<file path="config.mk">
export PLATFORM = asap7
export DESIGN_NAME = uart_rx_cmd_ctrl
export DESIGN_NICKNAME = d
export VERILOG_FILES = /design/src/rtl/uart_rx_cmd_ctrl.sv
export SDC_FILE = /design/constraint.sdc
export NUM_CORES = 1
export LEC_CHECK = 0
export ABC_AREA = 0
export BUFFER_PORTS_ARGS = -buffer_cell BUFx2_ASAP7_75t_R
export CORE_UTILIZATION = 55
export CORNER = TC
export CTS_CLUSTER_DIAMETER = 5
export DETAILED_ROUTE_END_ITERATION = 6
export PLACE_DENSITY = 0.9
export REMOVE_ABC_BUFFERS = 1
export SLEW_MARGIN = 40
export SYNTH_ARGS = -nofsm -noshare
export SYNTH_HDL_FRONTEND = slang
export SYNTH_SLANG_ARGS = --single-unit
</file>
<file path="constraint.sdc">
# times in ps, capacitances in fF
create_clock -name RxCmd_CLK -period 480 [get_ports RxCmd_CLK]
set_clock_uncertainty 5 [all_clocks]
set_input_delay 48 -clock RxCmd_CLK [delete_from_list [all_inputs] [get_ports RxCmd_CLK]]
set_output_delay 48 -clock RxCmd_CLK [all_outputs]
set_load 0.5 [all_outputs]
</file>
<file path="src/rtl/uart_rx_cmd_ctrl.sv">
// Command sequencer behind the UART receiver: decodes write/read/config frames into register-file strobes.
// Latency: RF strobes and config updates appear 1 cycle after the final frame byte; read data is forwarded 1 cycle after RdValid.
// Backpressure: TX_Valid/TX_Data are held until TX_Ready; bytes arriving while a read is in flight are dropped with Cmd_Err.
module uart_rx_cmd_ctrl #(
  parameter int ADDR_W    = 4,
  parameter int TO_CYCLES = 50000,
  parameter int TO_W      = 16
) (
  input  logic              RxCmd_CLK,
  input  logic              RxCmd_RST,
  input  logic [7:0]        RxCmd_RX_PDATA,
  input  logic              RxCmd_RX_Valid,
  output logic              RxCmd_RF_WrEn,
  output logic              RxCmd_RF_RdEn,
  output logic [ADDR_W-1:0] RxCmd_RF_Addr,
  output logic [7:0]        RxCmd_RF_WrData,
  input  logic [7:0]        RxCmd_RF_RdData,
  input  logic              RxCmd_RF_RdValid,
  output logic [7:0]        RxCmd_TX_Data,
  output logic              RxCmd_TX_Valid,
  input  logic              RxCmd_TX_Ready,
  output logic [4:0]        RxCmd_Prescale,
  output logic              RxCmd_PAR_EN,
  output logic              RxCmd_PAR_TYP,
  output logic              RxCmd_Busy,
  output logic              RxCmd_Cmd_Err,
  output logic              RxCmd_Frame_Err
);

  typedef enum logic [2:0] {
    IDLE     = 3'd0,
    WR_ADDR  = 3'd1,
    WR_DATA  = 3'd2,
    RD_ADDR  = 3'd3,
    RD_WAIT  = 3'd4,
    TX_SEND  = 3'd5,
    CFG_DATA = 3'd6
  } state_t;

  localparam logic [TO_W-1:0] TO_LAST = TO_W'(TO_CYCLES - 1);
  localparam logic [TO_W-1:0] TO_ONE  = TO_W'(1);

  state_t            state_q;
  logic [TO_W-1:0]   to_cnt_q;
  logic              wr_en_q;
  logic              rd_en_q;
  logic [ADDR_W-1:0] addr_q;
  logic [7:0]        wr_data_q;
  logic [7:0]        tx_data_q;
  logic              tx_vld_q;
  logic [4:0]        prescale_q;
  logic              par_en_q;
  logic              par_typ_q;
  logic              cmd_err_q;
  logic              frame_err_q;

  logic to_expired;
  logic cfg_ok;

  assign to_expired = (to_cnt_q == TO_LAST);
  // Only the two oversampling ratios the receiver supports are accepted.
  assign cfg_ok     = (RxCmd_RX_PDATA[4:0] == 5'd8) || (RxCmd_RX_PDATA[4:0] == 5'd16);

  // Frame decoder, timeout counter and all registered outputs.
  always_ff @(posedge RxCmd_CLK) begin
    if (RxCmd_RST) begin
      state_q     <= IDLE;
      to_cnt_q    <= '0;
      wr_en_q     <= 1'b0;
      rd_en_q     <= 1'b0;
      addr_q      <= '0;
      wr_data_q   <= '0;
      tx_data_q   <= '0;
      tx_vld_q    <= 1'b0;
      prescale_q  <= 5'd8;
      par_en_q    <= 1'b1;
      par_typ_q   <= 1'b0;
      cmd_err_q   <= 1'b0;
      frame_err_q <= 1'b0;
    end else begin
      wr_en_q     <= 1'b0;
      rd_en_q     <= 1'b0;
      cmd_err_q   <= 1'b0;
      frame_err_q <= 1'b0;
      case (state_q)
        IDLE: begin
          to_cnt_q <= '0;
          if (RxCmd_RX_Valid) begin
            case (RxCmd_RX_PDATA)
              8'hAA:   state_q   <= WR_ADDR;
              8'hBB:   state_q   <= RD_ADDR;
              8'hCC:   state_q   <= CFG_DATA;
              default: cmd_err_q <= 1'b1;
            endcase
          end
        end
        WR_ADDR, WR_DATA, RD_ADDR, CFG_DATA: begin
          // A byte in the expiry cycle takes priority over the abort.
          if (RxCmd_RX_Valid) begin
            to_cnt_q <= '0;
            case (state_q)
              WR_ADDR: begin
                addr_q  <= RxCmd_RX_PDATA[ADDR_W-1:0];
                state_q <= WR_DATA;
              end
              WR_DATA: begin
                wr_data_q <= RxCmd_RX_PDATA;
                wr_en_q   <= 1'b1;
                state_q   <= IDLE;
              end
              RD_ADDR: begin
                addr_q  <= RxCmd_RX_PDATA[ADDR_W-1:0];
                rd_en_q <= 1'b1;
                state_q <= RD_WAIT;
              end
              default: begin
                if (cfg_ok) begin
                  prescale_q <= RxCmd_RX_PDATA[4:0];
                  par_en_q   <= RxCmd_RX_PDATA[5];
                  par_typ_q  <= RxCmd_RX_PDATA[6];
                end else begin
                  cmd_err_q <= 1'b1;
                end
                state_q <= IDLE;
              end
            endcase
          end else if (to_expired) begin
            frame_err_q <= 1'b1;
            to_cnt_q    <= '0;
            state_q     <= IDLE;
          end else begin
            to_cnt_q <= to_cnt_q + TO_ONE;
          end
        end
        RD_WAIT: begin
          if (RxCmd_RX_Valid) cmd_err_q <= 1'b1;
          if (RxCmd_RF_RdValid) begin
            tx_data_q <= RxCmd_RF_RdData;
            tx_vld_q  <= 1'b1;
            to_cnt_q  <= '0;
            state_q   <= TX_SEND;
          end else if (to_expired) begin
            // A dropped byte at expiry already pulses Cmd_Err; hold the count
            // so the abort follows one cycle later instead of overlapping it.
            if (!RxCmd_RX_Valid) begin
              frame_err_q <= 1'b1;
              to_cnt_q    <= '0;
              state_q     <= IDLE;
            end
          end else begin
            to_cnt_q <= to_cnt_q + TO_ONE;
          end
        end
        TX_SEND: begin
          if (RxCmd_RX_Valid) cmd_err_q <= 1'b1;
          if (RxCmd_TX_Ready) begin
            tx_vld_q <= 1'b0;
            state_q  <= IDLE;
          end
        end
        default: state_q <= IDLE;
      endcase
    end
  end

  assign RxCmd_RF_WrEn    = wr_en_q;
  assign RxCmd_RF_RdEn    = rd_en_q;
  assign RxCmd_RF_Addr    = addr_q;
  assign RxCmd_RF_WrData  = wr_data_q;
  assign RxCmd_TX_Data    = tx_data_q;
  assign RxCmd_TX_Valid   = tx_vld_q;
  assign RxCmd_Prescale   = prescale_q;
  assign RxCmd_PAR_EN     = par_en_q;
  assign RxCmd_PAR_TYP    = par_typ_q;
  assign RxCmd_Busy       = (state_q != IDLE);
  assign RxCmd_Cmd_Err    = cmd_err_q;
  assign RxCmd_Frame_Err  = frame_err_q;

endmodule

</file>
==> results.toml, run 1 <==
[floorplanning]
rows = 29
start_util = 0.567
die-height_um = 10.0
core_area_um2 = 62.6
chipWidth_um = 10.0
top_level_ports = 54
die-area_um2 = 101

[routing]
drt_wl_total_um = 628
drt_first_pass_iters = 5
wl_per_cell_um = 1.60
antenna_left = 0
remaining_drc_errors = 0
vias = 2542
drtIter0Drc = 32
viasPerCell = 6.48

[final_layout]
final_common_cell = "BUFx2"
final_cells = 392
regArea_um2 = 14.9
syn_to_final_growth_pct = 14.9
multi_input_area_um2 = 17.3
fin_nets = 354
drive_gt1_frac = 0.338
fill_cells = 326
layout_common_cells = "BUFx2 (58), INVx1 (52), DFFHQNx1 (51), NAND2x1 (31), OA211x2 (27)"
diodes = 0

[run_status]
status = "finished, final reports clean"

[power]
seq_power_share = 0.511
power.internal_mw = 0.221
comb_power_share = 0.292
switching_share = 0.308
p_leak_nw = 37.2
p_clk_frac = 0.197
ir_worst_vdd_v = 0.00258
switchingPower_mw = 0.0983
powerDensity_mw_per_mm2 = 7820

[min_path]
hp-class = "in2reg"
hold_end = "RxCmd_Prescale[4]"
min_path_cells = 2
worstHoldStart = "RxCmd_RST"

[timing]
fmax_ghz = 2.48
rsz0062_at_grt = "false"
timing.hold.ws_ps = 5.79
fin_crit_ps = 404
slew_headroom = 0.514
period_share = 0.841
worst_slew_pin_slew_ps = 156
drv_slew = 0
setup-tns-final_ps = 0
final-setup-viol-count = 0
setup_ws_ps = 76.3
hold_viol_final = 0

[grt]
grt_max_degree = 29
track_usage = 0.0776
grt_overflow_total = 0
gr-usage-m3 = 0.157
grt_first_pass_wirelength_mm = 1.03
use_m4 = 0.0253
grt_pass1_vias = 2400
groute.layer.m2.usage = 0.173
busiest_layer = "M2"

[yosys]
syn_area_per_cell_um2 = 0.124
ys_ff_latch = 51
synth_ff_type = "DFFHQNx1"
async_reset_ff_frac = 0
syn-cell-area_um2 = 35.5
ys_types = 25
syn_inst = 287
synth_warnings = 1
seq_area_frac_synth = 0.419

[critical_path]
worst_setup_path_start_kind = "register"
critPathCaptureType = "register"
critPathMaxFanout = 11
cp.arrival_ps = 445
worstReg2RegEnd = "to_cnt_q[15]"
r2r-start = "state_q[0]"
path_class = "reg2reg"
reg2regPathDepth = 6
cp.required_ps = 522
rrSetupSlack_ps = 76

[clock_tree]
hold_buffers = 0
htree_num_levels = 2
cts_tree = "built"
cts-buffers-inserted = 5
clk_latency_ps = 59
cts.clk_slew.worst_paths_ps = 50
root_buffer = "BUFx2"
post_cts_resized = 0
ctsLongestPathBuffers = 2
post-cts-setup-buffers = 0
cts_sinks = 51

[placed_design]
pre_cts_slack_ps = 89.5
dp_cells = 384
portBuffers = 53
dp_hpwl_um = 475
gp_congestion = 0.518

[job]
maxCapViolCount = 0
## logic make-up after synthesis
kind of cell,count (synthesis),synth area share
simple gates,105,0.276
buf+inv,66,0.0928
compound gates,59,0.185
flops,51,0.419
xor+xnor,6,0.0271
## registers in the layout, indices dropped and copies added (netlist names)
signal           count
RxCmd_TX_Data        8
RxCmd_RF_WrEn        1
RxCmd_RF_Addr        4
RxCmd_Prescale       5
state_q              3
RxCmd_Frame_Err      1
RxCmd_PAR_TYP        1
RxCmd_Cmd_Err        1
RxCmd_RF_WrData      8
RxCmd_RF_RdEn        1
to_cnt_q            16
RxCmd_PAR_EN         1
RxCmd_TX_Valid       1
## Yosys cell counts (all sizes together), types with 2 or more instances
cell     n  area [um^2]
INV     52         2.27
DFFHQN  51         14.9
NAND2   31         2.71
OA211   27         3.15
AND3    21         1.84
AO21    17         1.49
BUF     14         1.02
OR4     11         1.12
OR3     10        0.875
AND2     7        0.671
NOR2     7        0.612
OR2      7        0.612
OR5      7        0.816
AOI21    5        0.583
OA21     4        0.408
XNOR2    4        0.642
AOI211   2        0.350
NAND3    2        0.321
OAI21    2        0.233
XOR2     2        0.321
## per-stage QoR
stage	area [um^2]	total power [mW]	utilization
3_3_place_gp	40.0	0.261	0.640
2_1_floorplan	34.5	0.236	-
6_report	40.8	0.319	0.652
5_1_grt	40.8	0.329	0.652
4_1_cts	40.8	0.320	0.652
3_5_place_dp	40.0	0.262	0.640
## critical path, cell delays in order, from the launching register on
cell	delay (ps)
DFFHQNx1	98
NOR2x1	42
OR5x1	71
OR4x1	60
OR5x1	58
XOR2x2	38
AND2x4	18
## how the worst max path moves through the flow
stage | from | endpoint | slack, ps | cells past startpoint
floorplan | to_cnt_q[1] | to_cnt_q[15] | 107 | 6
global placement | state_q[0] | to_cnt_q[15] | 95 | 6
detailed placement | state_q[0] | to_cnt_q[15] | 89 | 6
CTS | state_q[0] | to_cnt_q[15] | 80 | 6
global route | state_q[0] | to_cnt_q[15] | 70 | 6
finish | state_q[0] | to_cnt_q[15] | 76 | 6
## per-layer routing
layer | share of wire | vias to the layer above | wire [um]
M6 | 0 | 0 | 0
M5 | 0.037 | 0 | 23
M4 | 0.11 | 27 | 67
M3 | 0.47 | 163 | 296
M2 | 0.38 | 1294 | 240
M1 | - | 1058 | -
M7 | 0 | - | 0
## cell type report
| class | count | area share |
|---|---|---|
| multi-input cells | 170 | 0.425 |
| flip-flops and latches | 51 | 0.365 |
| repair buffers | 53 | 0.0947 |
| inverters | 52 | 0.0558 |
| well taps | 58 | 0.0415 |
| clock buffers | 6 | 0.0139 |
| clock inverters | 2 | 0.00429 |
## power groups by stage
stage	Sequential (mW)	Combinational [mW]	Clock (mW)
after global routing	0.164	0.0983	0.0663
after CTS	0.163	0.0936	0.0635
after global placement	0.169	0.0919	0
after detailed placement	0.169	0.0931	0
final	0.163	0.0932	0.0628
after floorplan	0.168	0.0684	0
Note: power is estimated with default switching activity, not from simulation.
==> run 2, diff against run 1 <==
--- a/config.mk
+++ b/config.mk
@@ -5,13 +5,13 @@
 export SDC_FILE = /design/constraint.sdc
 export NUM_CORES = 1
 export LEC_CHECK = 0
-export ABC_AREA = 0
+export ABC_AREA = 1
 export BUFFER_PORTS_ARGS = -buffer_cell BUFx2_ASAP7_75t_R
-export CORE_UTILIZATION = 55
+export CORE_UTILIZATION = 52
 export CORNER = TC
 export CTS_CLUSTER_DIAMETER = 5
 export DETAILED_ROUTE_END_ITERATION = 6
-export PLACE_DENSITY = 0.9
+export PLACE_DENSITY = 0.88
 export REMOVE_ABC_BUFFERS = 1
 export SLEW_MARGIN = 40
 export SYNTH_ARGS = -nofsm -noshare
==> constraint.sdc (replaced) <==
# times in ps, capacitances in fF
create_clock -name RxCmd_CLK -period 370 [get_ports RxCmd_CLK]
set_clock_uncertainty 5 [all_clocks]
set_input_delay 37 -clock RxCmd_CLK [delete_from_list [all_inputs] [get_ports RxCmd_CLK]]
set_output_delay 37 -clock RxCmd_CLK [all_outputs]
set_load 0.5 [all_outputs]
==> results.toml, run 2 <==
[timing]
slew_headroom = 0.561
setup_ws_ps = 46.7
period_share = 0.874
rsz0062_at_grt = "false"
fmax_ghz = 3.09
final-setup-viol-count = 0
worst_slew_pin_slew_ps = 141
drv_slew = 0
fin_crit_ps = 323
hold_viol_final = 0
setup-tns-final_ps = 0

[routing]
drtIter0Drc = 79
wl_m2_um = 310
wl_m3_um = 402
drt_first_pass_iters = 4
antenna_left = 0
wl_per_cell_um = 1.57
viasPerCell = 6.22
drt_wl_total_um = 817
remaining_drc_errors = 0
vias = 3227
wl_m4_um = 64

[power]
finalPower_mw = 0.289
powerDensity_mw_per_mm2 = 5500
p_leak_nw = 48.4
ir_worst_vdd_v = 0.00250

[min_path]
hp-class = "in2reg"

[critical_path]
crit_path_start = "state_q[2]"
worstPathCellList = "INVx1, NOR2x1, INVx2, BUFx2"
cp.required_ps = 328
slowest_delay_ps = 88
rrSetupSlack_ps = 64
critPathCaptureType = "output port"
endpoint = "RxCmd_Busy"
worst_setup_path_start_kind = "register"
critPathMaxFanout = 5
path_class = "reg2out"
worstReg2RegEnd = "to_cnt_q[15]"
slowest_stage = "DFFHQNx1"
r2r-start = "state_q[2]"
cp.arrival_ps = 281
reg2regPathDepth = 7

[yosys]
syn-cell-area_um2 = 45.1
synth_common_cells = "INVx1 (73), NAND2x1 (58), DFFHQNx1 (51)"
ys_types = 28
synth_area_leaders = "DFFHQNx1 (33%), NAND2x1 (11%), OA21x2 (7.2%)"
seq_area_frac_synth = 0.330
syn_area_per_cell_um2 = 0.118
synth_top_area_cell = "DFFHQNx1"
synth_ff_type = "DFFHQNx1"
async_reset_ff_frac = 0
syn_inst = 383
yosysTopAreaCellShare = 0.330
synth_warnings = 1
synthMostInstantiatedCell = "INVx1"
ys_ff_latch = 51

[final_layout]
regMostFlops = "to_cnt_q"
final_cells = 519
final_area_um2 = 52.6
fin_nets = 471
largest_reg_flops = 16
drive_gt1_frac = 0.339
diodes = 0
layout_common_cells = "INVx1 (73), BUFx2 (73), NAND2x1 (58), DFFHQNx1 (51), NOR2x1 (34)"
syn_to_final_growth_pct = 16.5

[floorplanning]
die-area_um2 = 128
rows = 34
start_util = 0.529
core_area_um2 = 85.3
chipWidth_um = 11.3
die-height_um = 11.3
top_level_ports = 54

[clock_tree]
clk_latency_ps = 61
htree_num_levels = 2
cts.clk_slew.worst_paths_ps = 52
post-cts-setup-buffers = 0
hold_buffers = 8
post_cts_resized = 0
cts_tree = "built"
cts_sinks = 51
cts-buffers-inserted = 5
root_buffer = "BUFx2"
ctsLongestPathBuffers = 2

[placed_design]
dp_cells = 494
placed_area_um2 = 50.0
dp_hpwl_um = 613
pre_cts_slack_ps = 74.0
gp_congestion = 0.584
portBuffers = 53

[grt]
grt_max_degree = 30
grt_overflow_total = 0
grt_pass1_vias = 3135
grt_first_pass_wirelength_mm = 1.36
track_usage = 0.0823

[job]
maxCapViolCount = 0

[run_status]
status = "finished, final reports clean"
[run 2: cell types whose count changed after synthesis, sizes merged, moves of 10 or more]
cell | before | now
AND3 | 21 | 8
NOR2 | 7 | 37
AO21 | 17 | 4
OA21 | 4 | 32
INV | 52 | 74
AOI21 | 5 | 27
NAND3 | 2 | 12
NAND2 | 31 | 61
OA211 | 27 | 12
OAI21 | 2 | 12
[run 2: worst min path at each step]
stage | start | end | slack, ps | cells past startpoint
floorplan | RxCmd_RST | state_q[0] | 27 | 1
global placement | RxCmd_RF_RdData[4] | RxCmd_TX_Data[4] | 59 | 2
detailed placement | RxCmd_RF_RdData[0] | RxCmd_TX_Data[0] | 60 | 2
CTS | RxCmd_RF_RdData[0] | RxCmd_TX_Data[0] | 0.1 | 3
global route | RxCmd_RF_RdData[6] | RxCmd_TX_Data[6] | 0.5 | 3
finish | RxCmd_RF_RdData[6] | RxCmd_TX_Data[6] | 3 | 3
[run 2: layout make-up]
| type | instances | area, um^2 |
|---|---|---|
| Clock buffer | 6 | 0.802 |
| Clock inverter | 2 | 0.394 |
| Fill cell | 432 | 32.7 |
| Inverter | 74 | 3.25 |
| Multi-Input combinational cell | 245 | 25.7 |
| Sequential cell | 51 | 14.9 |
| Tap cell | 68 | 1.98 |
| Timing Repair Buffer | 73 | 5.51 |
[run 2: cells by family (layout without fill, tap and decap cells)]
logic type                after synthesis  after routing  share of synthesized area
AOI/OAI and AO/OA                      90             90                      0.222
buffers and inverters                  87            155                     0.0995
DFF                                    51             51                      0.330
xor gates and xnor gates                8              8                     0.0284
and+or+nand+nor                       147            147                      0.320
[run 2: power by group]
group          total, mW  switching (mW)  internal, mW  leakage (nW)
clock              0.102          0.0583        0.0440          1.28
combinational     0.0244          0.0139        0.0104          35.9
sequential         0.162        0.000275         0.162          11.1
[run 2: critical path: cells and delay by family (launching register included)]
family / cells / cell delay [ps]
buffers and inverters: 3 / 91
flip-flops: 1 / 88
AND/OR/NAND/NOR: 1 / 42
[run 2: metal layers]
| layer | up-vias | GRT usage | share of wire |
|---|---|---|---|
| M7 | - | 0 | 0 |
| M6 | 0 | 0 | 0 |
| M5 | 0 | 0.0376 | 0.049 |
| M4 | 37 | 0.0206 | 0.078 |
| M3 | 150 | 0.169 | 0.49 |
| M2 | 1694 | 0.175 | 0.38 |
| M1 | 1346 | - | - |
[run 2: through the flow]
step           hold slack [ps]  utilization
2_1_floorplan             26.7            -
3_3_place_gp              59.3        0.586
3_5_place_dp              59.6        0.586
4_1_cts                  0.126        0.607
5_1_grt                  0.543        0.616
6_report                  3.44        0.616
==> run 3, diff against run 2 <==
--- a/config.mk
+++ b/config.mk
@@ -7,11 +7,11 @@
 export LEC_CHECK = 0
 export ABC_AREA = 1
 export BUFFER_PORTS_ARGS = -buffer_cell BUFx2_ASAP7_75t_R
-export CORE_UTILIZATION = 52
+export CORE_UTILIZATION = 55
 export CORNER = TC
 export CTS_CLUSTER_DIAMETER = 5
 export DETAILED_ROUTE_END_ITERATION = 6
-export PLACE_DENSITY = 0.88
+export PLACE_DENSITY = 0.89
 export REMOVE_ABC_BUFFERS = 1
 export SLEW_MARGIN = 40
 export SYNTH_ARGS = -nofsm -noshare
==> constraint.sdc (replaced) <==
# times in ps, capacitances in fF
create_clock -name RxCmd_CLK -period 350 [get_ports RxCmd_CLK]
set_clock_uncertainty 5 [all_clocks]
set_input_delay 35 -clock RxCmd_CLK [delete_from_list [all_inputs] [get_ports RxCmd_CLK]]
set_output_delay 35 -clock RxCmd_CLK [all_outputs]
set_load 0.5 [all_outputs]
==> results.toml, run 3 (synthesis results as in run 2) <==
[timing]
setup_ws_ps = 22.2
hold_viol_final = 0
setup-tns-final_ps = 0
period_share = 0.937
worst_slew_pin_slew_ps = 93.0
drv_slew = 0
final-setup-viol-count = 0
slew_headroom = 0.709
fin_crit_ps = 328
rsz0062_at_grt = "false"
fmax_ghz = 3.05

[clock_tree]
cts.clk_slew.worst_paths_ps = 52
cts-buffers-inserted = 5
cts_sinks = 51
root_buffer = "BUFx2"
htree_num_levels = 2
post-cts-setup-buffers = 0
clk_latency_ps = 60
ctsLongestPathBuffers = 2
cts_tree = "built"

[critical_path]
critPathMaxFanout = 5
worst_setup_path_start_kind = "register"
reg2regPathDepth = 8
r2r-start = "state_q[2]"
rrSetupSlack_ps = 45
critPathCaptureType = "output port"
cp.required_ps = 310
cp.arrival_ps = 288
path_class = "reg2out"
worstReg2RegEnd = "state_q[1]"

[final_layout]
diodes = 0
drive_gt1_frac = 0.342
regMostFlops = "to_cnt_q"
final_util = 0.654
syn_to_final_growth_pct = 16.4
final_common_cell = "BUFx2"
largest_reg_flops = 16
layout_common_cells = "BUFx2 (75), INVx1 (73), NAND2x1 (58), DFFHQNx1 (51), NOR2x1 (34)"
fin_nets = 473

[routing]
antenna_left = 0
vias = 3233
viasPerCell = 6.23
wl_per_cell_um = 1.58
drtIter0Drc = 68
remaining_drc_errors = 0
drt_wl_total_um = 822
drt_first_pass_iters = 3

[min_path]
min_path_cells = 3
worstHoldStart = "RxCmd_RX_PDATA[1]"
hp-class = "in2reg"
hold_end = "RxCmd_RF_Addr[1]"

[power]
comb_power_share = 0.084
seq_power_share = 0.561
powerDensity_mw_per_mm2 = 5820
p_clk_frac = 0.354
switching_share = 0.247
ir_worst_vdd_v = 0.00231
power.internal_mw = 0.230
p_leak_nw = 48.9
switchingPower_mw = 0.0755

[run_status]
status = "finished, final reports clean"

[floorplanning]
core_area_um2 = 80.4
rows = 33
die-area_um2 = 122
chipWidth_um = 11.1
top_level_ports = 54
start_util = 0.561
die-height_um = 11.1

[grt]
grt_overflow_total = 0
grt_pass1_vias = 3164
grt_max_degree = 30
grt_first_pass_wirelength_mm = 1.37
track_usage = 0.0837

[placed_design]
portBuffers = 53
dp_hpwl_um = 614
gp_congestion = 0.575
pre_cts_slack_ps = 59.1

[job]
maxCapViolCount = 0
==> run 3: layer usage <==
metal  up-vias  part of all wire  routed length (um)  GRT usage
M1        1350                 -                   -          -
M4          35             0.083                  68     0.0263
M6           0                 0                   0          0
M3         151              0.50                 407      0.166
M5           0             0.046                  38     0.0331
M2        1697              0.37                 308      0.183
M7           -                 0                   0          0
==> run 3: how the worst max path moves through the flow <==
stage	from	end	slack (ps)	depth (start not counted)
final	state_q[2]	RxCmd_Busy	22	4
after global routing	state_q[2]	RxCmd_Busy	14	4
after detailed placement	state_q[2]	state_q[1]	59	8
after floorplan	state_q[2]	to_cnt_q[10]	49	6
after global placement	state_q[2]	state_q[2]	62	8
after CTS	state_q[2]	RxCmd_Busy	24	4
==> run 3: area by class of cell <==
type                       count  area (um^2)
sequential                    51         14.9
multi-input combinational    245         25.7
tap                           66         1.92
clock inverter                 1        0.117
inverter                      74         3.25
timing repair buffer          75         5.73
fill                         399         27.8
clock buffer                   7        0.875
==> run 3: power groups by stage <==
stage / Combinational (mW) / Sequential (mW) / Clock [mW]
floorplan: 0.0114 / 0.179 / 0
global placement: 0.0217 / 0.179 / 0
detailed placement: 0.0220 / 0.179 / 0
CTS: 0.0248 / 0.171 / 0.108
global route: 0.0270 / 0.171 / 0.112
finish: 0.0257 / 0.171 / 0.108
==> run 3: per-stage QoR <==
step	instances	instance area, um^2	power, mW	hold WS, ps
6_report	519	52.5	0.305	5.37
5_1_grt	519	52.5	0.310	2.64
4_1_cts	516	52.2	0.304	0.905
3_5_place_dp	493	50.1	0.202	57.7
3_3_place_gp	493	50.1	0.201	57.3
2_1_floorplan	370	43.9	0.191	24.7
==> run 3: timing repair <==
item,in CTS,in global routing
resized for setup,0,0
hold endpoints to repair,8,1
endpoints found under the setup margin,0,0
hold buffers,15,1
==> run 3: critical path: stages, from the launching register on <==
cell,delay (ps)
DFFHQNx1,88
INVx1,47
NOR2x1,44
INVx2,24
BUFx2,23
